This design was run with a modified .lib file in place of the original IHP SG13G2 PDK's. Gate delays, capacitances and power were changed (see the excerpt below), so these are not the results of the original IHP SG13G2. The PDK's .lef, .gds and wire RC files are unchanged.

**src/rtl/ps2_key_decoder.sv**
```systemverilog
// ps2_key_decoder: PS/2 frame receiver that maps drone-control keys to one-hot messages.
// Optional PS2_ERR_COUNT_EN adds a saturating frame-error counter (err_count, err_clr).
module ps2_key_decoder #(
    parameter int FILTER_LEN     = 8,
    parameter int TIMEOUT_CYCLES = 50000,
    parameter int PULSE_CYCLES   = 4
) (
    input  logic       clk,
    input  logic       reset,
    input  logic       ps2_clk,
    input  logic       ps2_data,
    output logic [7:0] key_encoding,
    output logic       new_ps2_msg,
    output logic       frame_err
`ifdef PS2_ERR_COUNT_EN
    ,
    input  logic       err_clr,
    output logic [7:0] err_count
`endif
);
    localparam int FW = $clog2(FILTER_LEN + 1);
    localparam int TW = $clog2(TIMEOUT_CYCLES + 1);
    localparam int PW = $clog2(PULSE_CYCLES + 1);
    typedef enum logic [1:0] {IDLE, DATA, PARITY, STOP} state_t;
    state_t state, state_nx;
    logic [1:0] clk_sync, data_sync;
    logic [FW-1:0] filt_cnt;
    logic filt_clk, filt_clk_d, strobe;
    logic [2:0] bit_cnt, bit_cnt_nx;
    logic [7:0] shreg, shreg_nx;
    logic par, par_nx;
    logic [TW-1:0] tcnt;
    logic timeout, byte_ok, err_nx, byte_valid, ext;
    logic [PW-1:0] pcnt;
    logic [6:0] onehot;
    assign strobe  = filt_clk_d & ~filt_clk;
    assign timeout = (state != IDLE) && (tcnt == TW'(TIMEOUT_CYCLES - 1));
    assign new_ps2_msg = pcnt != '0;
    assign onehot = ext ? (shreg == 8'h75 ? 7'h20 : shreg == 8'h72 ? 7'h40 : 7'h00) :
                    shreg == 8'h1D ? 7'h01 : shreg == 8'h1C ? 7'h02 :
                    shreg == 8'h1B ? 7'h04 : shreg == 8'h23 ? 7'h08 :
                    shreg == 8'h29 ? 7'h10 : 7'h00;
    // Synchronizers and filter idle high so reset never fabricates a falling edge
    always_ff @(posedge clk or posedge reset) begin
        if (reset) begin
            clk_sync   <= 2'b11;
            data_sync  <= 2'b11;
            filt_cnt   <= '0;
            filt_clk   <= 1'b1;
            filt_clk_d <= 1'b1;
        end else begin
            clk_sync   <= {clk_sync[0], ps2_clk};
            data_sync  <= {data_sync[0], ps2_data};
            filt_clk_d <= filt_clk;
            if (clk_sync[1] == filt_clk) begin
                filt_cnt <= '0;
            end else if (filt_cnt == FW'(FILTER_LEN - 1)) begin
                filt_clk <= clk_sync[1];
                filt_cnt <= '0;
            end else begin
                filt_cnt <= filt_cnt + 1'b1;
            end
        end
    end
    always_comb begin
        state_nx   = state;
        bit_cnt_nx = bit_cnt;
        shreg_nx   = shreg;
        par_nx     = par;
        byte_ok    = 1'b0;
        err_nx     = 1'b0;
        if (timeout) begin
            state_nx = IDLE;
            err_nx   = 1'b1;
        end else if (strobe) begin
            case (state)
                IDLE: if (!data_sync[1]) begin
                    state_nx   = DATA;
                    bit_cnt_nx = 3'd0;
                end
                DATA: begin
                    shreg_nx   = {data_sync[1], shreg[7:1]};
                    bit_cnt_nx = bit_cnt + 3'd1;
                    state_nx   = bit_cnt == 3'd7 ? PARITY : DATA;
                end
                PARITY: begin
                    par_nx   = data_sync[1];
                    state_nx = STOP;
                end
                default: begin
                    state_nx = IDLE;
                    byte_ok  = data_sync[1] & ^{shreg, par};
                    err_nx   = ~byte_ok;
                end
            endcase
        end
    end
    always_ff @(posedge clk or posedge reset) begin
        if (reset) begin
            state      <= IDLE;
            bit_cnt    <= '0;
            shreg      <= '0;
            par        <= 1'b0;
            tcnt       <= '0;
            byte_valid <= 1'b0;
            frame_err  <= 1'b0;
        end else begin
            state      <= state_nx;
            bit_cnt    <= bit_cnt_nx;
            shreg      <= shreg_nx;
            par        <= par_nx;
            tcnt       <= (state == IDLE || strobe) ? '0 : tcnt + 1'b1;
            byte_valid <= byte_ok;
            frame_err  <= err_nx;
        end
    end
    // E0 only arms the extended flag; F0 emits the release marker and keeps ext for E0 F0 xx
    always_ff @(posedge clk or posedge reset) begin
        if (reset) begin
            key_encoding <= '0;
            pcnt         <= '0;
            ext          <= 1'b0;
        end else begin
            if (pcnt != '0) pcnt <= pcnt - 1'b1;
            if (frame_err) begin
                ext <= 1'b0;
            end else if (byte_valid) begin
                if (shreg == 8'hE0) begin
                    ext <= 1'b1;
                end else begin
                    key_encoding <= shreg == 8'hF0 ? 8'h80 : {1'b0, onehot};
                    pcnt         <= PW'(PULSE_CYCLES);
                    if (shreg != 8'hF0) ext <= 1'b0;
                end
            end
        end
    end
`ifdef PS2_ERR_COUNT_EN
    always_ff @(posedge clk or posedge reset) begin
        if (reset) err_count <= '0;
        else if (err_clr) err_count <= '0;
        else if (frame_err && err_count != 8'hFF) err_count <= err_count + 8'd1;
    end
`endif
endmodule

```
**config.mk**
```make
export PLATFORM = ihp-sg13g2
export DESIGN_NAME = ps2_key_decoder
export DESIGN_NICKNAME = d
export VERILOG_FILES = /design/src/rtl/ps2_key_decoder.sv
export SDC_FILE = /design/constraint.sdc
export NUM_CORES = 1
export LEC_CHECK = 0
export BUFFER_PORTS_ARGS = -buffer_cell sg13g2_buf_1
export CORE_MARGIN = 25
export CORE_UTILIZATION = 60
export CTS_CLUSTER_SIZE = 4
export DETAILED_ROUTE_END_ITERATION = 16
export LIB_FILES = /design/modified/sg13g2_stdcell_typ_1p20V_25C.lib
export PLACE_DENSITY = 0.83
export SETUP_SLACK_MARGIN = 0.5
export SYNTH_ARGS = -nofsm -noshare
export SYNTH_HDL_FRONTEND = slang
export SYNTH_SLANG_ARGS = --single-unit
```
**constraint.sdc**
```tcl
create_clock -name clk -period 1.7 [get_ports clk]
set_clock_uncertainty 0.1 [all_clocks]
set_input_delay 0.255 -clock clk [delete_from_list [all_inputs] [get_ports clk]]
set_output_delay 0.255 -clock clk [all_outputs]
set_load 0.01 [all_outputs]
```
**ihp-sg13g2_excerpts/config.mk**
```make
# Some lines of ihp-sg13g2/config.mk
# The design's config.mk overrides what is set with ?=.
export DONT_USE_CELLS += \
sg13g2_lgcp_1 \
sg13g2_sighold \
sg13g2_slgcp_1 \
sg13g2_dfrbp_2
export MIN_ROUTING_LAYER    ?= Metal2
export MAX_ROUTING_LAYER    ?= Metal5
```
**ihp-sg13g2_excerpts/tech.lef**
```lef
# Some lines of ihp-sg13g2/lef/sg13g2_tech.lef
LAYER Metal2
  TYPE ROUTING ;
  DIRECTION VERTICAL ;
  PITCH 0.48 ;
  WIDTH 0.20 ;
END Metal2
LAYER Metal3
  TYPE ROUTING ;
  DIRECTION HORIZONTAL ;
  PITCH 0.42 ;
  WIDTH 0.20 ;
END Metal3
LAYER Metal4
  TYPE ROUTING ;
  DIRECTION VERTICAL ;
  PITCH 0.48 ;
  WIDTH 0.20 ;
END Metal4
LAYER Metal5
  TYPE ROUTING ;
  DIRECTION HORIZONTAL ;
  PITCH 0.42 ;
  WIDTH 0.20 ;
END Metal5
# Some lines of ihp-sg13g2/lef/sg13g2_stdcell.lef
SITE CoreSite
  CLASS CORE ;
  SIZE 0.48 BY 3.78 ;
END CoreSite
```
**ihp-sg13g2_excerpts/setRC.tcl**
```tcl
# Some lines of ihp-sg13g2/setRC.tcl
# Resistance in kohm and capacitance in pF, per um of wire. Final timing uses extracted values instead.
set_layer_rc -layer Metal2 -resistance 2.53519E-03 -capacitance 1.69121E-04
set_layer_rc -layer Metal3 -resistance 1.54329E-03 -capacitance 1.82832E-04
set_layer_rc -layer Metal4 -resistance 6.31424E-04 -capacitance 1.66454E-04
set_layer_rc -layer Metal5 -resistance 6.84051E-04 -capacitance 8.57431E-05
set_wire_rc -signal -resistance 2.07259E-03 -capacitance 1.73072E-04
set_wire_rc -clock -resistance 2.48603E-03 -capacitance 1.44812E-04
```
**ihp-sg13g2_excerpts/modified/cells.lib**
```liberty
/* Modified .lib (not the original IHP SG13G2 values) */
/* An excerpt, not the whole library; the values are the modified ones that the flow read. It holds,
   for a selection of cell families, the type with the most total area after synthesis of the first
   run. It also covers part of the worst setup path after synthesis of the first run. Some of that
   path's arcs have their delay table, with only the index points near the path's slews and loads.
   Where several tables fit an arc's edges, the slowest sets its delay; tables that set no delay on
   this path are left out. Further tables are examples, with their first few index points only.
   Other cells, attributes and tables are omitted. */
/* /design/modified/sg13g2_stdcell_typ_1p20V_25C.lib (modified) */
library (sg13g2_stdcell_typ_1p20V_25C) {
  delay_model : table_lookup;
  capacitive_load_unit (1,pf);
  leakage_power_unit : "1pW";
  time_unit : "1ns";
  voltage_unit : "1V";
  nom_voltage : 1.2;
  power_lut_template (POWER_7x7ds1) {
    variable_1 : input_transition_time;
    variable_2 : total_output_net_capacitance;
  }
  lu_table_template (TIMING_DELAY_7x7ds1) {
    variable_1 : input_net_transition;
    variable_2 : total_output_net_capacitance;
  }
  power_lut_template (passive_POWER_7x1ds1) {
    variable_1 : input_transition_time;
  }
  cell (sg13g2_a21oi_1) {
    area : 9.072;
    cell_leakage_power : 66.3967;
    pin (Y) {
      direction : "output";
      function : "!((A1*A2)+B1)";
      timing () {
        related_pin : "A1";
        timing_sense : negative_unate;
        timing_type : combinational;
        cell_rise (TIMING_DELAY_7x7ds1) {
          index_1 ("0.0186, 0.0966");
          index_2 ("0.001, 0.0234");
          values ( \
            "0.0351826, 0.134027", \
            "0.0544859, 0.158371" \
          );
        }
      }
    }
    pin (A1) {
      direction : "input";
      capacitance : 0.00337559;
      rise_capacitance : 0.00334423;
      fall_capacitance : 0.00340695;
    }
    pin (A2) {
      direction : "input";
      capacitance : 0.00341543;
      rise_capacitance : 0.00346732;
      fall_capacitance : 0.00336354;
    }
    pin (B1) {
      direction : "input";
      capacitance : 0.00322368;
      rise_capacitance : 0.00330266;
      fall_capacitance : 0.00314472;
    }
  }
  cell (sg13g2_and4_1) {
    area : 14.5152;
    cell_leakage_power : 100.26;
    pin (X) {
      direction : "output";
      function : "(A*B*C*D)";
      timing () {
        related_pin : "A";
        timing_sense : positive_unate;
        timing_type : combinational;
        cell_rise (TIMING_DELAY_7x7ds1) {
          index_1 ("0.0186, 0.0966");
          index_2 ("0.001, 0.0234");
          values ( \
            "0.0659941, 0.114057", \
            "0.0834388, 0.1319" \
          );
        }
      }
    }
    pin (A) {
      direction : "input";
      capacitance : 0.00277263;
      rise_capacitance : 0.00275699;
      fall_capacitance : 0.00278827;
    }
    pin (B) {
      direction : "input";
      capacitance : 0.00292007;
      rise_capacitance : 0.0029604;
      fall_capacitance : 0.00287973;
    }
    pin (C) {
      direction : "input";
      capacitance : 0.00291469;
      rise_capacitance : 0.00296591;
      fall_capacitance : 0.00286347;
    }
    pin (D) {
      direction : "input";
      capacitance : 0.00292401;
      rise_capacitance : 0.00298627;
      fall_capacitance : 0.00286173;
    }
  }
  cell (sg13g2_buf_16) {
    area : 45.36;
    cell_leakage_power : 748.111;
    pin (X) {
      direction : "output";
      function : "A";
      timing () {
        related_pin : "A";
        timing_sense : positive_unate;
        timing_type : combinational;
        cell_rise (TIMING_DELAY_7x7ds1) {
          index_1 ("0.0186, 0.0966, 0.174");
          index_2 ("0.001, 0.3744");
          values ( \
            "0.0402981, 0.0935582", \
            "0.0673992, 0.121519", \
            "0.0849787, 0.14055" \
          );
        }
      }
    }
    pin (A) {
      direction : "input";
      capacitance : 0.0192664;
      rise_capacitance : 0.0195895;
      fall_capacitance : 0.0189433;
    }
  }
  cell (sg13g2_dfrbpq_1) {
    area : 48.9888;
    cell_leakage_power : 321.625;
    pin (Q) {
      direction : "output";
      function : "IQ";
      timing () {
        related_pin : "CLK";
        timing_sense : non_unate;
        timing_type : rising_edge;
        cell_rise (TIMING_DELAY_7x7ds1) {
          index_1 ("0.0186, 0.0966");
          index_2 ("0.001, 0.0234");
          values ( \
            "0.151623, 0.214909", \
            "0.188067, 0.251911" \
          );
        }
      }
    }
    pin (CLK) {
      direction : "input";
      capacitance : 0.00293586;
      rise_capacitance : 0.00314751;
      fall_capacitance : 0.00268893;
      internal_power () {
        rise_power (passive_POWER_7x1ds1) {
          index_1 ("0.0186, 0.0966");
          values ( \
            "0.0146922, 0.0141785" \
          );
        }
      }
    }
    pin (D) {
      direction : "input";
      capacitance : 0.0015048;
      rise_capacitance : 0.0014941;
      fall_capacitance : 0.0015155;
    }
    pin (RESET_B) {
      direction : "input";
      capacitance : 0.00539186;
      rise_capacitance : 0.00540239;
      fall_capacitance : 0.00538308;
    }
    ff (IQ,IQN) {
      clear : "RESET_B'";
      clocked_on : "CLK";
      next_state : "D";
    }
  }
  cell (sg13g2_inv_1) {
    area : 5.4432;
    cell_leakage_power : 30.2415;
    pin (Y) {
      direction : "output";
      function : "!(A)";
      timing () {
        related_pin : "A";
        timing_sense : negative_unate;
        timing_type : combinational;
        cell_rise (TIMING_DELAY_7x7ds1) {
          index_1 ("0.0186, 0.0966");
          index_2 ("0.001, 0.0234");
          values ( \
            "0.0154235, 0.0636727", \
            "0.0298751, 0.0955342" \
          );
        }
      }
    }
    pin (A) {
      direction : "input";
      capacitance : 0.00392841;
      rise_capacitance : 0.0039993;
      fall_capacitance : 0.00385752;
    }
  }
  cell (sg13g2_mux2_1) {
    area : 18.144;
    cell_leakage_power : 199.535;
    pin (X) {
      direction : "output";
      function : "(!S*A0)+(S*A1)";
      timing () {
        related_pin : "S";
        timing_sense : negative_unate;
        timing_type : combinational;
        when : "(A0 * !A1)";
        cell_fall (TIMING_DELAY_7x7ds1) {
          index_1 ("0.0186, 0.0966, 0.174");
          index_2 ("0.001, 0.0234");
          values ( \
            "0.115044, 0.169888", \
            "0.142753, 0.197538", \
            "0.160411, 0.215097" \
          );
        }
      }
      internal_power () {
        related_pin : "S";
        rise_power (POWER_7x7ds1) {
          index_1 ("0.0186, 0.0966, 0.174");
          index_2 ("0.001, 0.0234, 0.039");
          values ( \
            "0.0129798, 0.013524, 0.0135634", \
            "0.0128492, 0.0133658, 0.0134493", \
            "0.0128045, 0.01322, 0.0133081" \
          );
        }
      }
    }
    pin (A0) {
      direction : "input";
      capacitance : 0.00392058;
      rise_capacitance : 0.00398044;
      fall_capacitance : 0.00386069;
    }
    pin (A1) {
      direction : "input";
      capacitance : 0.0040673;
      rise_capacitance : 0.00412693;
      fall_capacitance : 0.00400767;
    }
    pin (S) {
      direction : "input";
      capacitance : 0.00712094;
      rise_capacitance : 0.00718619;
      fall_capacitance : 0.00705568;
    }
  }
  cell (sg13g2_nand3_1) {
    area : 9.072;
    cell_leakage_power : 81.0819;
    pin (Y) {
      direction : "output";
      function : "!(A*B*C)";
    }
    pin (A) {
      direction : "input";
      capacitance : 0.00287977;
      rise_capacitance : 0.00291574;
      fall_capacitance : 0.0028438;
    }
    pin (B) {
      direction : "input";
      capacitance : 0.00300949;
      rise_capacitance : 0.00311491;
      fall_capacitance : 0.00290407;
    }
    pin (C) {
      direction : "input";
      capacitance : 0.00297917;
      rise_capacitance : 0.00310025;
      fall_capacitance : 0.00285809;
    }
  }
  cell (sg13g2_nand4_1) {
    area : 10.8864;
    pin (Y) {
      direction : "output";
      function : "!(A*B*C*D)";
      timing () {
        related_pin : "D";
        timing_sense : negative_unate;
        timing_type : combinational;
        cell_fall (TIMING_DELAY_7x7ds1) {
          index_1 ("0.0966, 0.174");
          index_2 ("0.001, 0.0234, 0.039");
          values ( \
            "0.0685402, 0.182691, 0.260124", \
            "0.079695, 0.197465, 0.275237" \
          );
        }
      }
    }
    pin (A) {
      direction : "input";
      capacitance : 0.00287103;
      rise_capacitance : 0.00290247;
      fall_capacitance : 0.00283958;
    }
    pin (B) {
      direction : "input";
      capacitance : 0.00301034;
      rise_capacitance : 0.00310698;
      fall_capacitance : 0.00291369;
    }
    pin (C) {
      direction : "input";
      capacitance : 0.00302907;
      rise_capacitance : 0.00313842;
      fall_capacitance : 0.00291972;
    }
    pin (D) {
      direction : "input";
      capacitance : 0.00299934;
      rise_capacitance : 0.00312127;
      fall_capacitance : 0.00287742;
    }
  }
  cell (sg13g2_nor2_1) {
    area : 7.2576;
    cell_leakage_power : 41.4618;
    pin (Y) {
      direction : "output";
      function : "!(A+B)";
    }
    pin (A) {
      direction : "input";
      capacitance : 0.00410492;
      rise_capacitance : 0.00406644;
      fall_capacitance : 0.00414339;
    }
    pin (B) {
      direction : "input";
      capacitance : 0.00394073;
      rise_capacitance : 0.00404024;
      fall_capacitance : 0.00384121;
    }
  }
  cell (sg13g2_nor2_2) {
    area : 10.8864;
    pin (Y) {
      direction : "output";
      function : "!(A+B)";
      timing () {
        related_pin : "A";
        timing_sense : negative_unate;
        timing_type : combinational;
        cell_fall (TIMING_DELAY_7x7ds1) {
          index_1 ("0.0186, 0.0966");
          index_2 ("0.001, 0.0234");
          values ( \
            "0.0222261, 0.0477679", \
            "0.0459565, 0.086448" \
          );
        }
      }
    }
    pin (A) {
      direction : "input";
      capacitance : 0.00783448;
      rise_capacitance : 0.00777276;
      fall_capacitance : 0.0078962;
    }
    pin (B) {
      direction : "input";
      capacitance : 0.00756583;
      rise_capacitance : 0.00776401;
      fall_capacitance : 0.00736764;
    }
  }
  cell (sg13g2_o21ai_1) {
    area : 9.072;
    cell_leakage_power : 56.988;
    pin (Y) {
      direction : "output";
      function : "!((A1+A2)*B1)";
      timing () {
        related_pin : "A1";
        timing_sense : negative_unate;
        timing_type : combinational;
        cell_rise (TIMING_DELAY_7x7ds1) {
          index_1 ("0.0186, 0.0966");
          index_2 ("0.001, 0.0234, 0.039");
          values ( \
            "0.0387681, 0.129704, 0.191971", \
            "0.055302, 0.148499, 0.21093" \
          );
        }
      }
    }
    pin (A1) {
      direction : "input";
      capacitance : 0.00438302;
      rise_capacitance : 0.00450343;
      fall_capacitance : 0.0042626;
    }
    pin (A2) {
      direction : "input";
      capacitance : 0.00434278;
      rise_capacitance : 0.0045858;
      fall_capacitance : 0.00409976;
    }
    pin (B1) {
      direction : "input";
      capacitance : 0.00417252;
      rise_capacitance : 0.00428951;
      fall_capacitance : 0.00405553;
    }
  }
  cell (sg13g2_or4_1) {
    area : 14.5152;
    cell_leakage_power : 76.9476;
    pin (X) {
      direction : "output";
      function : "(A+B+C+D)";
      timing () {
        related_pin : "A";
        timing_sense : positive_unate;
        timing_type : combinational;
        cell_rise (TIMING_DELAY_7x7ds1) {
          index_1 ("0.0186, 0.0966, 0.174");
          index_2 ("0.001, 0.0234");
          values ( \
            "0.041881, 0.0850584", \
            "0.0685906, 0.111673", \
            "0.0870474, 0.130896" \
          );
        }
      }
    }
    pin (A) {
      direction : "input";
      capacitance : 0.0034936;
      rise_capacitance : 0.00351138;
      fall_capacitance : 0.00347582;
    }
    pin (B) {
      direction : "input";
      capacitance : 0.00337115;
      rise_capacitance : 0.00341854;
      fall_capacitance : 0.00332378;
    }
    pin (C) {
      direction : "input";
      capacitance : 0.00332693;
      rise_capacitance : 0.00339575;
      fall_capacitance : 0.00325812;
    }
    pin (D) {
      direction : "input";
      capacitance : 0.00321609;
      rise_capacitance : 0.00335687;
      fall_capacitance : 0.00307531;
    }
  }
  cell (sg13g2_xnor2_1) {
    area : 14.5152;
    cell_leakage_power : 169.447;
    pin (Y) {
      direction : "output";
      function : "!(A^B)";
      timing () {
        related_pin : "A";
        timing_sense : non_unate;
        timing_type : combinational;
        cell_rise (TIMING_DELAY_7x7ds1) {
          index_1 ("0.0186, 0.0966");
          index_2 ("0.001, 0.0234, 0.039");
          values ( \
            "0.0527642, 0.180823, 0.268057", \
            "0.0794797, 0.212026, 0.299613" \
          );
        }
      }
      internal_power () {
        related_pin : "B";
        rise_power (POWER_7x7ds1) {
          index_1 ("0.0186, 0.0966");
          index_2 ("0.001, 0.0234");
          values ( \
            "0.00970469, 0.00966435", \
            "0.00929331, 0.00948565" \
          );
        }
      }
    }
    pin (A) {
      direction : "input";
      capacitance : 0.00517205;
      rise_capacitance : 0.00520258;
      fall_capacitance : 0.00514151;
    }
    pin (B) {
      direction : "input";
      capacitance : 0.00468125;
      rise_capacitance : 0.00470084;
      fall_capacitance : 0.00466165;
    }
  }
}
```
The following results are with the modified .lib, not the original.
After elaboration in Yosys (flattened, before gate mapping)
Cells that the tools add are included.
- bits in registers: 54
- output and inout port bits: 10
- input port bits: 4
- word-level logic and storage cells: 96
- add/sub/neg operators: 4
- reduce and logical (&&, ||, !) cells: 18
- eq/ne operators: 18
- bitwise gates (word level): 8
- multiplexer cells: 33
- operator list (cell ; count):
    two-way mux 5 bit ; 5
    == test 8 x 5 -> 1 bit, second input constant ; 3
    two-way mux 7 bit ; 3
    adder 16 x 1 -> 16 bit, second input constant ; 1
    == test 16 bit, second input constant ; 1
    == test 8 x 6 -> 1 bit, second input constant ; 2
    == test 8 x 7 -> 1 bit, second input constant ; 2
    == test 8 bit, second input constant ; 2
    two-way mux 16 bit ; 1
    two-way mux 3 bit ; 5
    two-way mux 1 bit ; 10
    AND reduction 3 bit ; 3
    parity 9 bit ; 1
    two-way mux 2 bit ; 4
    two-way mux 4 bit ; 2
    two-way mux 8 bit ; 1
    inequality test 8 bit, second input constant ; 1
    nonzero test 2 bit ; 4
    NOT 1 bit ; 6
    case mux 2 bit (3 select lines) ; 1
    case mux 3 bit (2 select lines) ; 1
    AND reduction 2 bit ; 3
    nonzero test 3 bit ; 2
    adder 4 x 1 -> 4 bit, second input constant ; 1
    15 further kinds ; 16

Logic depth before layout (Yosys ltp)
Gate-level depths: netlist of the first run.
- depth in word-level cells: 8
- gate-level depth with buffers: 7
- mapped depth without buffers: 5

Worst setup path after synthesis of the first run
No wires, ideal clock.
- path type: register -> register
- from: register state[0]
- to: register shreg[0]
- data required time: 1483 ps
- stages on the path, launching flop included: 8
- setup time: 117 ps
- data arrival time: 802 ps
- path slack: 682 ps
- period minus slack after synthesis: 1018 ps
- path buffers: 2
- cell sequence: dfrbpq_1 > buf_16 > nor2_2 > nor4_2 > nand4_1 > nand4_1 > buf_8 > mux2_1
- word-level cells in the longest chain between the ends: 4
- elaborated cells on any way between the ends: 5
- classes of those cells: 1 x eq/ne; 1 x bitwise; 3 x reduce/logical
- ends and longest elaborated chain (what ; RTL line ; text):
    start, declared ; 25 ; state_t state, state_nx;
    start signal, assigned ; 108 ; state <= state_nx;
    nonzero test 2 bit ; 37 ; assign timeout = (state != IDLE) && (tcnt == TW'(TIMEOUT_CYCLES - 1));
    logical AND 1 bit ; 37 ;
    NOT 1 bit (no line) ; -- ;
    AND reduction 3 bit (no line) * ; -- ;
    end signal, assigned ; 110 ; shreg <= shreg_nx;
    end, declared ; 30 ; logic [7:0] shreg, shreg_nx;
Mark *: on every way between the ends. The rest lies on a longest branch, timed or not.
A chain may end at the register's enable or synchronous reset.

Worst setup path after layout of the first run
- from: register tcnt[10]
- to: register shreg[0]
- word-level cells in the longest chain between the ends: 4
- ends and longest elaborated chain (what ; RTL line ; text):
    start, declared ; 32 ; logic [TW-1:0] tcnt;
    start signal, assigned ; 112 ; tcnt <= (state == IDLE || strobe) ? '0 : tcnt + 1'b1;
    == test 16 bit ; 37 ;
    logical AND 1 bit ; 37 ;
    NOT 1 bit (no line) ; -- ;
    AND reduction 3 bit (no line) ; -- ;
Every way passes these cells.

The excerpt's cells in the synthesized netlist of the first run
- instances and area (cell type ; count ; total area (um^2)):
    dfrbpq_1 ; 54 ; 2645.4
    mux2_1 ; 17 ; 308.4
    xnor2_1 ; 15 ; 217.7
    nor2_1 ; 29 ; 210.5
    nand3_1 ; 18 ; 163.3
    inv_1 ; 14 ; 76.2
    and4_1 ; 5 ; 72.6
    a21oi_1 ; 7 ; 63.5
    nand4_1 ; 5 ; 54.4
    buf_16 ; 1 ; 45.4
    o21ai_1 ; 3 ; 27.2
    nor2_2 ; 2 ; 21.8
    or4_1 ; 1 ; 14.5
    types not in the excerpt (15) ; 76 ; 807.4
    all cells ; 247 ; 4728.3

Cell delays on the worst setup path before layout of the first run
No wires, ideal clock.
- path type: register -> register
- clock arrival at the launching flip-flop: 0.0000 ns
- arcs (cell type ; arc ; edges ; slew at the input (ns) ; output load (pF) ; cell delay (ns) ; arrival at the output (ns)):
    dfrbpq_1 ; CLK to Q ; rise to rise ; 0.0000 ; 0.0196 ; 0.1953 ; 0.1953
    buf_16 ; A to X ; rise to rise ; 0.0858 ; 0.0373 ; 0.0689 ; 0.2643
    nor2_2 ; A to Y ; rise to fall ; 0.0189 ; 0.0135 ; 0.0366 ; 0.3009
    nor4_2 ; C to Y ; fall to rise ; 0.0405 ; 0.0061 ; 0.1212 ; 0.4221
    nand4_1 ; D to Y ; rise to fall ; 0.1083 ; 0.0120 ; 0.1267 ; 0.5488
    nand4_1 ; D to Y ; fall to rise ; 0.1070 ; 0.0098 ; 0.0638 ; 0.6126
    buf_8 ; A to X ; rise to rise ; 0.0494 ; 0.0610 ; 0.0680 ; 0.6806
    mux2_1 ; S to X ; rise to fall ; 0.0320 ; 0.0015 ; 0.1211 ; 0.8017
- data arrival time: 0.8017 ns
- data required time: 1.4833 ns
- path slack: 0.6816 ns

The following results are with the modified .lib, not the original.
==> metrics.yaml, run 1 <==
timing:
  drv_fanout: 0
  fin_tns_setup_ns: 0
  worst_pin_slew_ns: 0.203
  maxSlewViolCount: 0
  period_share: 0.675
  min_period_ns: 1.15
  whs_ns: 0.0762
  slew_headroom: 0.919
  clock.fmax_mhz: 871
  rsz0062_at_grt: "false"
  finalSetupViolations: 0
  final-hold-violation-count: 0
logic_synthesis:
  synth_most_common_cell: "dfrbpq_1"
  ys_types: 28
  yosysSeqAreaShare: 0.559
  synth-seq-cells: 54
  yosysTopAreaCellShare: 0.559
  syn-instance-count: 247
  synth_ff_type: "dfrbpq_1"
  netlist_top_cells_count: "dfrbpq_1 (54), nor2_1 (29), nand3_1 (18)"
  synth.avg_cell_area_um2: 19.1
  ys_top_cells_by_area: "dfrbpq_1 (56%), mux2_1 (6.5%), xnor2_1 (4.6%)"
  ys.warnings.count: 1
  yosysTopAreaCell: "dfrbpq_1"
  synth_nets: 251
  netlist_area_mm2: 0.00473
outcome:
  status: "finished clean"
floorplanning:
  die_area_mm2: 0.0193
  num_io_pins: 14
  design.core.area_mm2: 0.00768
  die_w_um: 139
  die_y_um: 139
  start_util: 0.616
  num_rows: 23
  tap_cells: 0
global_route:
  grt_max_degree: 9
  grt_antenna_before_repair: 0
  grt_pass1_vias: 1826
  grt_pass1_wl_um: 10900
  gr-total-overflow: 0
  grt_usage: 0.0488
clock_network:
  clockBufferDepth: 2
  cts_sinks: 54
  holdBufCountCts: 0
  clkTransAtPathRegs_ns: 0.03
  numCtsBuffers: 9
  htree_num_levels: 3
  cts_root_buffer: "buf_4"
  cts_tree: "done"
  clk_latency_ns: 0.16
route:
  finalWirelength_um: 6500
  viasPerCell: 6.45
  first_iter_violations: 177
  drt-pass1-iter-count: 4
  drc: 0
  dr_total_vias: 1788
  wl_per_cell_um: 23.5
  ant_nets: 0
final_layout:
  drive_gt1_frac: 0.0866
  synthToLayoutAreaGrowth_pct: 4.91
  finalNetCount: 281
  diodes: 0
  fill_cells: 364
  final_util: 0.646
critical_path:
  cp.required_ns: 1.65
  worstPathArrival_ns: 1.10
  r2r_cells: 6
  path_class: "reg -> reg"
  cp_max_fo: 8
  end_kind: "register"
  crit_path_start_kind: "register"
power_and_ir_drop:
  pwr_density_cell_mw_per_mm2: 748
  irDropWorstVdd_uv: 7670
  power_mw: 3.71
  leakagePower_nw: 170
place:
  portBuffers: 13
  gp_congestion: 0.488
  dp_hpwl_um: 4820
hold_path:
  min_path_cells: 2
  hp-class: "in -> reg"
flow_run:
  maxCapViolCount: 0
## cells by family (layout without fill, tap and decap cells)
family | Yosys count | count (layout) | synth area share
simple gates | 114 | 114 | 0.223
flops | 54 | 54 | 0.559
xor+xnor | 26 | 26 | 0.0798
buf+inv | 24 | 54 | 0.0476
mux | 17 | 17 | 0.0652
compound gates | 12 | 12 | 0.0253
## path summary, 6_finish.rpt
check	start	to	slack, ns
worst max register to register	tcnt[10]$_DFF_PP0_	shreg[0]$_DFFE_PP0P_	0.55
worst min register to register	clk_sync[0]$_DFF_PP1_	clk_sync[1]$_DFF_PP1_	0.09
max in group asynchronous	reset	frame_err$_DFF_PP0_	0.90
min in group asynchronous	reset	filt_cnt[2]$_DFF_PP0_	0.20
worst min-delay path	ps2_clk	clk_sync[0]$_DFF_PP1_	0.08
worst max-delay path	tcnt[10]$_DFF_PP0_	shreg[0]$_DFFE_PP0P_	0.55
## per-stage QoR
step,setup slack [ns],std cells,area (µm²)
6_report,0.552,277,4960
5_1_grt,0.485,277,4960
4_1_cts,0.499,275,4930
3_5_place_dp,0.432,264,4780
3_3_place_gp,0.471,264,4780
2_1_floorplan,0.682,247,4730
## layout make-up
cell class,count,area (µm²),area share
clock buffers,11,149,0.0300
inverters,14,78.0,0.0157
multi-input cells,169,1870,0.377
flip-flops and latches,54,2650,0.535
repair buffers,29,212,0.0428
## metal layers
layer,global-route usage,routed length (µm),share of wire,vias to the layer above
Metal1,-,-,-,941
Metal3,0.0688,2660,0.41,43
Metal4,0.00141,200,0.031,0
Metal2,0.132,3640,0.56,804
Metal5,0,0,0,-
## where the power goes
part	internal, mW	switching [mW]	total (mW)
Sequential	2.56	0.0999	2.66
Combinational	0.223	0.248	0.471
Clock	0.319	0.263	0.582
## state kept, by name, indices dropped and copies added (netlist names)
register and cells:
bit_cnt 3, filt_clk_d 1, filt_cnt 4, par 1, ext 1, data_sync 2
clk_sync 2, tcnt 16, shreg 8, filt_clk 1, key_encoding 8, byte_valid 1
pcnt 3, state 2, frame_err 1
## cell usage in the layout, fill, tap and decap left out, drive strengths merged
cell	count
a21oi	7
a221oi	2
and2	4
and4	5
buf	40
dfrbpq	54
inv	14
mux2	17
nand2	16
nand2b	6
nand3	18
nand3b	2
nand4	5
nor2	31
nor2b	5
nor3	11
nor4	10
o21ai	3
or4	1
xnor2	15
xor2	11
## timing repair
item                                    4_1_cts  5_1_grt
resized for setup                             2        5
cloned                                        0        0
endpoints found under the setup margin       12       13
pin swaps                                     0        1
setup buffers                                 0        2
## worst max-delay path, cell delays in order, from the launching register on
cell and delay [ns]:
dfrbpq_1 0.22, or4_1 0.15, nor3_2 0.08, nand4_1 0.14
nand4_1 0.07, buf_2 0.13, mux2_1 0.15
No activity file was read; power rests on OpenSTA's default activity.
==> inputs of run 2 (changes only) <==
- ABC_AREA: default -> 1
- CORE_UTILIZATION: 60 -> 54
- PLACE_DENSITY: 0.83 -> 0.79
- clock period: 1.7 -> 0.99 ns (I/O delays scaled with it)
The following results are with the modified .lib, not the original.
==> metrics.yaml, run 2 <==
flow_run:
  maxCapViolCount: 0  # unchanged
logic_synthesis:
  yosysTopAreaCellShare: 0.567  # was 0.559
  ys.warnings.count: 1  # unchanged
  yosysTopAreaCell: "dfrbpq_1"  # unchanged
  synth_most_common_cell: "inv_1"  # was dfrbpq_1
  synth.avg_cell_area_um2: 15.3  # was 19.1 µm²
  ys_types: 24  # was 28
  yosysSeqAreaShare: 0.567  # was 0.559
  syn-instance-count: 304  # was 247
  netlist_area_mm2: 0.00466  # was 0.00473 mm²
  synth-seq-cells: 54  # unchanged
  netlist_top_cells_count: "inv_1 (73), dfrbpq_1 (54), nand2_1 (54)"  # was dfrbpq_1 (54), nor2_1 (29), nand3_1 (18)
  synth_ff_type: "dfrbpq_1"  # unchanged
  ys_top_cells_by_area: "dfrbpq_1 (57%), inv_1 (8.5%), nand2_1 (8.4%)"  # was dfrbpq_1 (56%), mux2_1 (6.5%), xnor2_1 (4.6%)
  synth_nets: 308  # was 251
critical_path:
  path_class: "reg -> reg"  # unchanged
  crit_path_start_kind: "register"  # unchanged
  cp.required_ns: 0.95  # was 1.65 ns
  worstPathArrival_ns: 1.02  # was 1.10 ns
  end_kind: "register"  # unchanged
  cp_max_fo: 4  # was 8
power_and_ir_drop:
  irDropWorstVdd_uv: 16200  # was 7670 µV
  pwr_density_cell_mw_per_mm2: 1140  # was 748 mW/mm²
  p_switching_mw: 1.23  # was 0.611 mW
  leakagePower_nw: 147  # was 170 nW
  pwr-share-clk: 0.163  # was 0.157
  sw_frac_of_total: 0.176  # was 0.165
  seqPwrFrac: 0.647  # was 0.716
  power.share.combinational: 0.190  # was 0.127
  p_int_mw: 5.74  # was 3.10 mW
timing:
  worst_pin_slew_ns: 0.164  # was 0.203 ns
  whs_ns: -0.0309  # was 0.0762 ns
  setup_ws_ns: -0.0767  # was 0.552 ns
  drv_fanout: 0  # unchanged
  rsz0062_at_grt: "true"  # was false
  finalSetupViolations: 8  # was 0
  clock.fmax_mhz: 937  # was 871 MHz
  final-hold-violation-count: 2  # was 0
  maxSlewViolCount: 0  # unchanged
  min_period_ns: 1.07  # was 1.15 ns
  slew_headroom: 0.934  # was 0.919
  period_share: 1.08  # was 0.675
final_layout:
  reg_top3: "tcnt (16), key_encoding (8), shreg (8)"  # unchanged
  multi_input_area_mm2: 0.00173  # was 0.00187 mm²
  diodes: 0  # unchanged
  synthToLayoutAreaGrowth_pct: 31.5  # was 4.91%
  regMostFlops: "tcnt"  # unchanged
  finalNetCount: 433  # was 281
  fill_cells: 349  # was 364
  stdcell_count: 434  # was 277
  drive_gt1_frac: 0.267  # was 0.0866
  ff_latch_area_mm2: 0.00268  # was 0.00265 mm²
  mostFrequentLayoutCell: "buf_1"  # was dfrbpq_1
  largest_reg_flops: 16  # unchanged
  final_cell_mix: "buf_1 (82), inv_1 (61), nand2_1 (37)"  # was dfrbpq_1 (50), nor2_1 (29), buf_1 (28)
clock_network:
  cts_root_buffer: "buf_4"  # unchanged
  cts_sinks: 54  # unchanged
  clk_latency_ns: 0.17  # was 0.16 ns
  cts_tree: "done"  # unchanged
  clockBufferDepth: 2  # unchanged
  clkTransAtPathRegs_ns: 0.04  # was 0.03 ns
  numCtsBuffers: 9  # unchanged
  htree_num_levels: 3  # unchanged
route:
  route.top_layer_used: "Metal5"  # was Metal4
  drt-pass1-iter-count: 4  # unchanged
  dr_total_vias: 2375  # was 1788
  metal2Wirelength_um: 5000  # was 3640 µm
  ant_nets: 0  # unchanged
  first_iter_violations: 151  # was 177
  viasPerCell: 5.47  # was 6.45
  wl_per_cell_um: 20.1  # was 23.5 µm
  drc: 0  # unchanged
  dr_wl_metal3_um: 3110  # was 2660 µm
  wl_metal4_um: 624  # was 200 µm
  finalWirelength_um: 8740  # was 6500 µm
global_route:
  grt_max_degree: 9  # unchanged
  grt_antenna_before_repair: 0  # unchanged
  grt_usage: 0.0581  # was 0.0488
  grt_pass1_wl_um: 13300  # was 10900 µm
  grt_pass1_vias: 2273  # was 1826
  gr-total-overflow: 0  # unchanged
outcome:
  status: "finished with violations"  # was finished clean
  violations: "hold timing, setup timing"
floorplanning:
  num_rows: 24  # was 23
  die_w_um: 143  # was 139 µm
  die_area_mm2: 0.0204  # was 0.0193 mm²
  start_util: 0.558  # was 0.616
  num_io_pins: 14  # unchanged
  design.core.area_mm2: 0.00836  # was 0.00768 mm²
  die_y_um: 143  # was 139 µm
  tap_cells: 0  # unchanged
place:
  gp_congestion: 0.512  # was 0.488
  portBuffers: 13  # unchanged
  dp_hpwl_um: 5210  # was 4820 µm
  dp_cells: 351  # was 264
  place_ws_ns: -0.00572  # was 0.432 ns
hold_path:
  hp-class: "in -> reg"  # unchanged
==> run 2: cell families after synthesis <==
| group | count (synthesis) | synth area share |
|---|---|---|
| AOI/OAI and AO/OA | 29 | 0.0580 |
| DFF | 54 | 0.567 |
| and+or+nand+nor | 135 | 0.250 |
| muxes | 3 | 0.0117 |
| xor gates and xnor gates | 7 | 0.0218 |
| buffers and inverters | 76 | 0.0918 |
==> run 2: metrics by stage <==
| stage | power (mW) | hold WS [ns] | cell area [µm²] | setup TNS [ns] | util |
|---|---|---|---|---|---|
| detailed placement | 5.43 | 0.0788 | 5170 | -0.00572 | 0.619 |
| global route | 7.21 | -0.0460 | 6130 | -1.56 | 0.734 |
| floorplan | 5.24 | 0.0782 | 4820 | 0 | - |
| CTS | 6.89 | -0.0404 | 5830 | 0 | 0.697 |
| finish | 6.97 | -0.0309 | 6130 | -0.348 | 0.734 |
| global placement | 5.40 | 0.0791 | 5170 | 0 | 0.619 |
==> run 2: layout make-up <==
type | count | share of cell area
inverters | 73 | 0.0707
repair buffers | 117 | 0.180
multi-input cells | 174 | 0.282
flip-flops and latches | 54 | 0.437
clock buffers | 16 | 0.0302
==> run 2: worst max-delay path, cell delays in order (launching register included) <==
cell	delay, ns
dfrbpq_2	0.20
nand3_1	0.07
inv_1	0.04
nand4_1	0.09
inv_1	0.05
nand4_1	0.08
inv_1	0.05
nand4_1	0.08
inv_1	0.06
nand2_2	0.04
nand2b_2	0.02
nand3_1	0.05
inv_1	0.02
==> run 2: what timing repair did <==
| item | CTS | global route |
|---|---|---|
| pin swaps | 16 | 16 |
| setup buffers | 46 | 21 |
| hold endpoints to repair | 2 | 2 |
| setup endpoints to repair | 82 | 59 |
| gates resized for setup | 37 | 32 |
==> run 2: worst paths after layout <==
check / start / endpoint / slack, ns / cells after the start
min in group asynchronous: reset / data_sync[0]$_DFF_PP1_ / 0.08 / 2
min: ps2_data / data_sync[0]$_DFF_PP1_ / -0.03 / 2
max: tcnt[0]$_DFF_PP0_ / tcnt[14]$_DFF_PP0_ / -0.08 / 12
max in group asynchronous: reset / key_encoding[4]$_DFFE_PP0P_ / 0.51 / 4
max reg2reg: tcnt[0]$_DFF_PP0_ / tcnt[14]$_DFF_PP0_ / -0.08 / 12
min reg2reg: data_sync[0]$_DFF_PP1_ / data_sync[1]$_DFF_PP1_ / 0.09 / 0
==> run 2: metal layers <==
layer,track usage,vias to the layer above
Metal2,0.164,1020
Metal1,-,1262
Metal3,0.0762,91
Metal4,0.00395,2
Metal5,0,-
==> run 2: power groups by stage <==
stage / Combinational (mW) / Clock, mW / Sequential (mW)
final: 1.33 / 1.14 / 4.51
after floorplan: 0.727 / 0 / 4.51
after global placement: 0.873 / 0 / 4.52
after global routing: 1.43 / 1.26 / 4.52
after CTS: 1.24 / 1.16 / 4.50
after detailed placement: 0.894 / 0 / 4.53
